===== config.mk =====
export PLATFORM = asap7
export DESIGN_NAME = dtg_param
export DESIGN_NICKNAME = d
export VERILOG_FILES = /design/src/rtl/dtg_param.sv
export SDC_FILE = /design/constraint.sdc
export NUM_CORES = 1
export LEC_CHECK = 0
export BUFFER_PORTS_ARGS = -buffer_cell BUFx4_ASAP7_75t_R
export CAP_MARGIN = 40
export CORE_MARGIN = 1.5
export CORE_UTILIZATION = 50
export CORNER = TC
export DETAILED_ROUTE_END_ITERATION = 7
export GPL_ROUTABILITY_DRIVEN = 1
export GPL_TIMING_DRIVEN = 0
export MAX_ROUTING_LAYER = M5
export PLACE_DENSITY = 0.76
export SYNTH_ARGS = -nofsm -noshare
export SYNTH_HDL_FRONTEND = slang
export SYNTH_SLANG_ARGS = --single-unit

===== constraint.sdc =====
# times in ps, capacitances in fF
create_clock -name clk -period 400 [get_ports clk]
set_input_delay 40 -clock clk [delete_from_list [all_inputs] [get_ports clk]]
set_output_delay 40 -clock clk [all_outputs]
set_load 1 [all_outputs]

===== src/rtl/dtg_param.sv =====
// Parametrised VGA display timing generator clocked from sysclk with an internal pixel-enable divider.
// Optional define DTG_PIPE_ALIGN_EN delays syncs and video_on by one extra pixel period.
module dtg_param #(
    parameter int       H_ACTIVE    = 640,
    parameter int       H_FP        = 16,
    parameter int       H_SYNC      = 96,
    parameter int       H_BP        = 48,
    parameter int       V_ACTIVE    = 480,
    parameter int       V_FP        = 10,
    parameter int       V_SYNC      = 2,
    parameter int       V_BP        = 33,
    parameter logic     SYNC_POL    = 1'b0,
    parameter int       CLK_DIV     = 4,
    parameter int       CNT_W       = 10,
    parameter int       SCALE_SHIFT = 2
) (
    input  logic             clk,
    input  logic             rst,
    input  logic             en,
    output logic             horiz_sync,
    output logic             vert_sync,
    output logic             video_on,
    output logic             pix_en,
    output logic [CNT_W-1:0] pixel_column,
    output logic [CNT_W-1:0] pixel_row,
    output logic [CNT_W-1:0] col_scaled,
    output logic [CNT_W-1:0] row_scaled,
    output logic             line_start,
    output logic             frame_start,
    output logic [7:0]       frame_count
);
    localparam int H_TOTAL = H_ACTIVE + H_FP + H_SYNC + H_BP;
    localparam int V_TOTAL = V_ACTIVE + V_FP + V_SYNC + V_BP;
    localparam int H_SS    = H_ACTIVE + H_FP;
    localparam int H_SE    = H_SS + H_SYNC;
    localparam int V_SS    = V_ACTIVE + V_FP;
    localparam int V_SE    = V_SS + V_SYNC;
    localparam int DIV_W   = 5;

    logic [DIV_W-1:0] div_q, div_d;
    logic [CNT_W-1:0] col_q, col_d, row_q, row_d;
    logic [CNT_W-1:0] colsc_q, rowsc_q;
    logic [7:0]       fc_q, fc_d;
    logic             hs_q, hs_d, vs_q, vs_d, vid_q, vid_d;
    logic             pix_q, ls_q, ls_d, fs_q, fs_d;
    logic             tick, col_wrap, row_wrap;

    assign tick     = en && (div_q == DIV_W'(CLK_DIV - 1));
    assign col_wrap = (col_q == CNT_W'(H_TOTAL - 1));
    assign row_wrap = (row_q == CNT_W'(V_TOTAL - 1));

    // Next counter values; zone decode uses them so outputs register alongside the counters.
    always_comb begin
        div_d = div_q;
        col_d = col_q;
        row_d = row_q;
        fc_d  = fc_q;
        if (en) begin
            div_d = tick ? '0 : div_q + DIV_W'(1);
        end
        if (tick) begin
            if (col_wrap) begin
                col_d = '0;
                if (row_wrap) begin
                    row_d = '0;
                    fc_d  = fc_q + 8'd1;
                end else begin
                    row_d = row_q + CNT_W'(1);
                end
            end else begin
                col_d = col_q + CNT_W'(1);
            end
        end
        hs_d  = (col_d >= CNT_W'(H_SS) && col_d < CNT_W'(H_SE)) ? SYNC_POL : ~SYNC_POL;
        vs_d  = (row_d >= CNT_W'(V_SS) && row_d < CNT_W'(V_SE)) ? SYNC_POL : ~SYNC_POL;
        vid_d = (col_d < CNT_W'(H_ACTIVE)) && (row_d < CNT_W'(V_ACTIVE));
        ls_d  = tick && col_wrap;
        fs_d  = tick && col_wrap && row_wrap;
    end

    always_ff @(posedge clk or negedge rst) begin
        if (!rst) begin
            div_q   <= '0;
            col_q   <= '0;
            row_q   <= '0;
            colsc_q <= '0;
            rowsc_q <= '0;
            fc_q    <= '0;
            hs_q    <= ~SYNC_POL;
            vs_q    <= ~SYNC_POL;
            vid_q   <= 1'b0;
            pix_q   <= 1'b0;
            ls_q    <= 1'b0;
            fs_q    <= 1'b0;
        end else begin
            div_q <= div_d;
            pix_q <= tick;
            ls_q  <= ls_d;
            fs_q  <= fs_d;
            if (tick) begin
                col_q   <= col_d;
                row_q   <= row_d;
                colsc_q <= col_d >> SCALE_SHIFT;
                rowsc_q <= row_d >> SCALE_SHIFT;
                fc_q    <= fc_d;
                hs_q    <= hs_d;
                vs_q    <= vs_d;
                vid_q   <= vid_d;
            end
        end
    end

`ifdef DTG_PIPE_ALIGN_EN
    // Extra pixel-period stage so syncs line up with a registered colour lookup.
    logic hs_p_q, vs_p_q, vid_p_q;

    always_ff @(posedge clk or negedge rst) begin
        if (!rst) begin
            hs_p_q  <= ~SYNC_POL;
            vs_p_q  <= ~SYNC_POL;
            vid_p_q <= 1'b0;
        end else if (tick) begin
            hs_p_q  <= hs_q;
            vs_p_q  <= vs_q;
            vid_p_q <= vid_q;
        end
    end

    assign horiz_sync = hs_p_q;
    assign vert_sync  = vs_p_q;
    assign video_on   = vid_p_q;
`else
    assign horiz_sync = hs_q;
    assign vert_sync  = vs_q;
    assign video_on   = vid_q;
`endif

    // Strobes are forced low in any clock where the generator is paused.
    assign pix_en       = pix_q & en;
    assign line_start   = ls_q & en;
    assign frame_start  = fs_q & en;
    assign pixel_column = col_q;
    assign pixel_row    = row_q;
    assign col_scaled   = colsc_q;
    assign row_scaled   = rowsc_q;
    assign frame_count  = fc_q;
endmodule

Word level (Yosys, flattened, before mapping). Cells that the tools add are included.

Add/sub/neg operators: 4. Magnitude comparators: 6. Eq/ne operators: 3. Multiplexer cells: 8. Bitwise operators: 3. Reduce and logical (&&, ||, !) cells: 7.

Operators by type and width (number): $mux 10 (5); $add 10x1->10 const B (2); $eq 10x10->1 const B (2); $lt 10x10->1 const B (2); $lt 10x9->1 const B (2); $ge 10x10->1 const B (1); $ge 10x9->1 const B (1); $add 8x1->8 const B (1); $logic_and 1x1->1 (6); $add 5x1->5 const B (1); $eq 5x2->1 const B (1); $mux 5 (1); $and 1x1->1 (3); $reduce_and 3->1 (1); $mux 1 (2).

Register bits: 55. Bits of input ports: 3. Output and inout bits: 54. Word-level logic and storage cells: 43.

Longest topological paths before layout. Gate-level depths: netlist of the first run.

Depth after elaboration: 7. Depth in mapped cells: 8. Depth with buffers taken out: 7.

Worst setup path before layout of the first run. No wires, ideal clock.

Path kind: reg-to-reg. From: register col_q[3] (netlist: pixel_column[3]). To: register fc_q[7] (netlist: frame_count[7]). Arrival time: 311.2 ps. Path slack: 64.2 ps. Stages on the path, launching flop included: 8. Path buffers: 1. Clock period less this slack: 335.8 ps. Cells stage by stage: DFFASRHQNx1 OR5x1 BUFx3 NOR3x1 NAND3x2 OR4x1 OR5x1 XNOR2x1.

Word-level cells in the longest chain between the ends: 2.

RTL lines: from (decl) (RTL line 41) `logic [CNT_W-1:0] col_q, col_d, row_q, row_d;`; from (signal assigned) (RTL line 101) `col_q <= col_d;`; $eq 10x10->1 (RTL line 49) `assign col_wrap = (col_q == CNT_W'(H_TOTAL - 1));`; $reduce_and 3->1 (no source line); to (signal assigned) (RTL line 88) `fc_q <= '0;`; to (signal assigned) (RTL line 105) `fc_q <= fc_d;`; to (decl) (RTL line 43) `logic [7:0] fc_q, fc_d;`.

Every way passes these cells. A chain may end at the register's enable or synchronous reset.

Final worst setup path of the first run. Ends and elaborated chain as after synthesis.

==> results of run 1 <==
[per-stage QoR]
| step | hold WS (ps) | cell area (um2) | total power, W | setup slack [ps] |
|---|---|---|---|---|
| after global placement | 57.30 | 40.15 | 0.0002730 | 48.39 |
| after detailed placement | 57.70 | 40.15 | 0.0002758 | 46.89 |
| after floorplan | 13.33 | 33.21 | 0.0002266 | 64.17 |
| after CTS | 9.471 | 40.88 | 0.0003340 | 40.74 |
| after global routing | 6.693 | 40.88 | 0.0003446 | 27.08 |
| final | 9.827 | 40.88 | 0.0003310 | 38.87 |
[worst max-delay path: stages (launching register included)]
cell,delay [ps]
DFFASRHQNx1,82
OR5x1,53
BUFx3,27
NOR3x1,26
NAND3x2,23
OR4x1,57
OR5x1,57
XNOR2x1,14
[final timing paths]
kind	startpoint	to	depth (start not counted)
worst max-delay path	pixel_column[3]	frame_count[7]	7
worst min-delay path	rst	frame_count[1]	2
worst max register to register	pixel_column[3]	frame_count[7]	7
worst min register to register	vert_sync	vert_sync	1
max in group asynchronous	rst	vert_sync	2
min in group clk	en	div_q[0]	2
[power by group]
group | switching (W) | total (W) | internal (W)
registers | 0.0000254 | 0.000148 | 0.000122
logic | 0.0000477 | 0.000123 | 0.0000756
clock network | 0.0000425 | 0.0000598 | 0.0000173
[placed cells by master (no fill, tap or decap), types with 3 or more instances in the layout]
cell type and count:
NOR2x1 9, OAI21x1 4, AND4x1 3, AO21x1 6, XNOR2x2 18, OR3x1 15
AND3x1 3, NAND2x1 5, XNOR2x1 3, AND2x2 12, TIELOx1 4, BUFx4 52
OR5x1 6, OR4x1 7, TIEHIx1 39, OR2x2 6, DFFASRHQNx1 39, INVx1 35
BUFx2 29
[cells by family after synthesis]
family / Yosys count / share of synthesized area, %
AOI/OAI and AO/OA: 19 / 6.914
xor gates and xnor gates: 23 / 11.88
buffers and inverters: 62 / 11.65
DFF: 39 / 47.05
other: 2 / 0.2784
and+or+nand+nor: 71 / 22.23
[metal layers]
metal / global-route usage [%] / vias up / wire length, um
M1: - / 827 / -
M2: 12.72 / 1164 / 224
M3: 11.52 / 126 / 269
M4: 2.908 / 32 / 55
M5: 2.115 / 0 / 23
M6: - / 0 / 0
M7: - / - / 0
[area by class of cell]
type	count	area [um2]
timing repair buffer	53	5.380
fill	345	18.72
clock inverter	3	0.2916
multi-input combinational	113	12.89
clock buffer	5	0.3645
tie	43	1.881
inverter	37	1.750
buffer	25	1.910
sequential	39	14.78
tap	56	1.633
[state kept, by name, summed over array words and instances (netlist names)]
signal / cells
ls_q: 1
frame_count: 8
vert_sync: 1
pixel_row: 10
fs_q: 1
pix_q: 1
video_on: 1
pixel_column: 10
horiz_sync: 1
div_q: 5
==> flow_summary.yaml, run 1 <==
sta:
  period_minus_slack_ps: 361.1
  slew_headroom_pct: 70.34
  fin_crit_sh_pct: 90.28
  worstMarginPinSlew_ps: 94.92
  fin_worst_skew_ps: 6.338
  setup_violations: 0
  fin_setup_tns_ps: 0
  hold_viol: 0
  rsz0062_at_grt: "no"
  fmax_mhz: 2769
  slew_viol_final: 0
pwr:
  max-vdd-ir-drop_mv: 1.938
  p_leak_nw: 30.65
  pwr_density_cell_nw_per_um2: 8097
synthesis:
  synth-async-reset-ratio_pct: 100.0
  synth_area_leader_cell: "DFFASRHQNx1"
  syn_area_per_cell_um2: 0.1455
  syn-cell-area_um2: 31.42
  ys_ff_latch: 39
  yosys.cell_count.top_type: "DFFASRHQNx1"
  yosysWarnings: 1
  ys_seq_area_share_pct: 47.05
  synth_area_leaders: "DFFASRHQNx1, XNOR2x2, BUFx2, INVx1, OR3x1"
  synth_ff_type: "DFFASRHQNx1"
  synth_common_cells: "DFFASRHQNx1, INVx1, BUFx2, XNOR2x2, OR3x1"
  postSynthCellCount: 216
  netlist.area_leader.share_pct: 47.05
  synth_cell_types: 34
placement:
  place_inst: 365
  dpl.hpwl_um: 459.9
  io_buffer_count: 52
  gp_congestion: 0.5381
global_route:
  grt_pass1_wl_um: 945
  overflow: 0
  first_global_vias: 2003
  grt.total_usage_pct: 7.769
  grt_max_degree: 40
clock_tree:
  cts_buffer_depth: 2
  cts_sinks: 39
  path_clk_slew_ps: 41
  cts_setup_buffers: 0
  cts-root-buf: "BUFx2"
  cts_tree: "built"
  insertion_delay_ps: 56
  numCtsBuffers: 5
  ctsResizeCount: 0
  cts_hold_buf: 1
  h-tree-depth: 2
drt:
  ant_nets: 0
  drc_errors: 0
  drt-total-wl_um: 572
  vias: 2149
  wire_per_inst_um: 1.529
  drt-initial-drc-count: 25
  vias_per_cell: 5.746
  detail_route.first_pass.iterations: 2
hold_path:
  worst_hold_path_type: "in -> async"
layout:
  layout-drive-gt1-share_pct: 40.88
  final_cells: 374
  fin_nets: 320
  syn_to_final_growth_pct: 30.12
  antenna_cells: 0
  final_util_pct: 68.59
worst_setup_path:
  path_max_fanout: 9
  path_class: "reg -> reg"
  cp.arrival_ps: 400
  worstSetupStartpointType: "flop"
  reg2reg_setup_slack_ps: 39
  required_ps: 439
  crit_path_end_kind: "flop"
floorplanning:
  rows: 28
  initial_core_util_pct: 52.72
  io_pins: 57
  die_y_um: 10.93
  fp.dieW_um: 10.93
  die_area_um2: 119.4
  fp.coreArea_um2: 59.60
status:
  status: "complete, no violations"
job:
  maxCapViolCount: 0
No activity file was read; power rests on OpenSTA's default activity.
==> run 2, diff against run 1 <==
CELL_PAD_IN_SITES_DETAIL_PLACEMENT = 1   (was unset)
CELL_PAD_IN_SITES_GLOBAL_PLACEMENT = 2   (was unset)
CORE_UTILIZATION = 36   (was 50)
PLACE_DENSITY = unset   (was 0.76)
PLACE_DENSITY_LB_ADDON = 0.1   (was unset)
==> run 2 against run 1 <==
Net effect: clock power rose by 12%; clock skew grew 1.2 ps; first-iteration DRC count is 44% higher; wire length grew 3.5%; core utilization fell by 20 points; die area is 28% higher; setup slack got worse by 5.3 ps; sequential cell count unchanged; critical endpoint unchanged; largest cell class unchanged.
==> flow_summary.yaml, run 2 (synthesis gave the netlist of run 1 again) <==
status:
  status: "complete, no violations"
clock_tree:
  cts_tree: "built"
  insertion_delay_ps: 56
  ctsResizeCount: 0
  path_clk_slew_ps: 42
  cts_sinks: 39
  numCtsBuffers: 5
  cts_buffer_depth: 2
  cts-root-buf: "BUFx2"
  h-tree-depth: 2
job:
  maxCapViolCount: 0
global_route:
  grt.total_usage_pct: 6.414
  first_global_vias: 2125
  overflow: 0
  grt_pass1_wl_um: 974
  grt_max_degree: 40
worst_setup_path:
  rr_worst_depth: 7
  required_ps: 436
  worstSetupStartpointType: "flop"
  reg2reg_setup_slack_ps: 34
  path_class: "reg -> reg"
  crit_path_end_kind: "flop"
  path_max_fanout: 9
  timing.rr.start: "pixel_column[3]"
  cp.arrival_ps: 402
  timing.rr.end: "frame_count[7]"
drt:
  wire_per_inst_um: 1.534
  vias: 2079
  vias_per_cell: 5.386
  drt-initial-drc-count: 36
  ant_nets: 0
  drc_errors: 0
  detail_route.first_pass.iterations: 3
  drt-total-wl_um: 592
floorplanning:
  die_y_um: 12.34
  die_area_um2: 152.3
  fp.dieW_um: 12.34
  initial_core_util_pct: 36.85
  rows: 34
  fp.coreArea_um2: 85.26
  io_pins: 57
layout:
  final_cell_mix: "BUFx4, DFFASRHQNx1, TIEHIx1"
  final_cells: 386
  antenna_cells: 0
  fin_nets: 320
  syn_to_final_growth_pct: 31.51
  layout-drive-gt1-share_pct: 40.88
  final_common_cell: "BUFx4"
placement:
  io_buffer_count: 52
  dpl.hpwl_um: 477.7
  gp_congestion: 0.5457
  place_inst: 377
sta:
  slew_headroom_pct: 61.87
  setup_violations: 0
  rsz0062_at_grt: "no"
  timing.hold.ws_ps: 2.228
  fin_setup_tns_ps: 0
  hold_viol: 0
  worstMarginPinSlew_ps: 122.0
  fin_worst_skew_ps: 7.569
  fin_crit_sh_pct: 91.62
  period_minus_slack_ps: 366.5
  slew_viol_final: 0
  fmax_mhz: 2729
pwr:
  p_leak_nw: 30.81
  max-vdd-ir-drop_mv: 2.402
  pwr_density_cell_nw_per_um2: 8167
hold_path:
  worst_hold_path_type: "in -> async"
[run 2: area by class of cell]
class                      instances  area [um2]
buffer                            25       1.910
multi-input combinational        113       12.89
sequential                        39       14.78
clock buffer                       6      0.5686
inverter                          37       1.750
clock inverter                     2      0.1750
tap                               68       1.983
timing repair buffer              53       5.380
tie                               43       1.881
fill                             603       43.94
[run 2: per-stage QoR]
stage                     instance area (um2)  total power, W  worst slack, ps  util [%]
after floorplan                         33.21       0.0002266            64.17         -
after global placement                  40.50       0.0002743            44.28     47.50
after detailed placement                40.50       0.0002761            43.20     47.50
after CTS                               41.32       0.0003414            34.04     48.46
after global routing                    41.32       0.0003516            20.80     48.46
final                                   41.32       0.0003375            33.53     48.46
[run 2: timing repair]
item                                   CTS  global route
hold buffers                             1             0
endpoints found under the hold margin   37             0
setup buffers                            0             0
[run 2: critical path, cell delays in order (launching register included)]
cell         delay [ps]
DFFASRHQNx1          82
OR5x1                54
BUFx3                28
NOR3x1               27
NAND3x2              24
OR4x1                57
OR5x1                57
XNOR2x1              14
[run 2: how the worst max path moves through the flow]
stage / start / endpoint / slack [ps]
after floorplan: pixel_column[3] / frame_count[7] / 64
after detailed placement: pixel_column[3] / frame_count[7] / 43
after CTS: pixel_column[3] / frame_count[7] / 34
after global routing: pixel_column[1] / frame_count[7] / 21
after global placement: pixel_column[1] / frame_count[7] / 44
final: pixel_column[3] / frame_count[7] / 34
[run 2: power by group]
part / switching [W] / total [W] / internal, W
sequential: 0.0000247 / 0.000147 / 0.000122
clock: 0.0000413 / 0.0000672 / 0.0000259
combinational: 0.0000473 / 0.000123 / 0.0000756
[run 2: routing by layer]
| layer | share of wire [%] | up-vias | wire (um) | track usage [%] |
|---|---|---|---|---|
| M4 | 6.3 | 33 | 37 | 1.659 |
| M2 | 40 | 1137 | 239 | 10.36 |
| M3 | 47 | 82 | 281 | 10.00 |
| M5 | 5.7 | 0 | 34 | 2.005 |
| M1 | - | 827 | - | - |
| M7 | 0 | - | 0 | - |
| M6 | 0 | 0 | 0 | - |
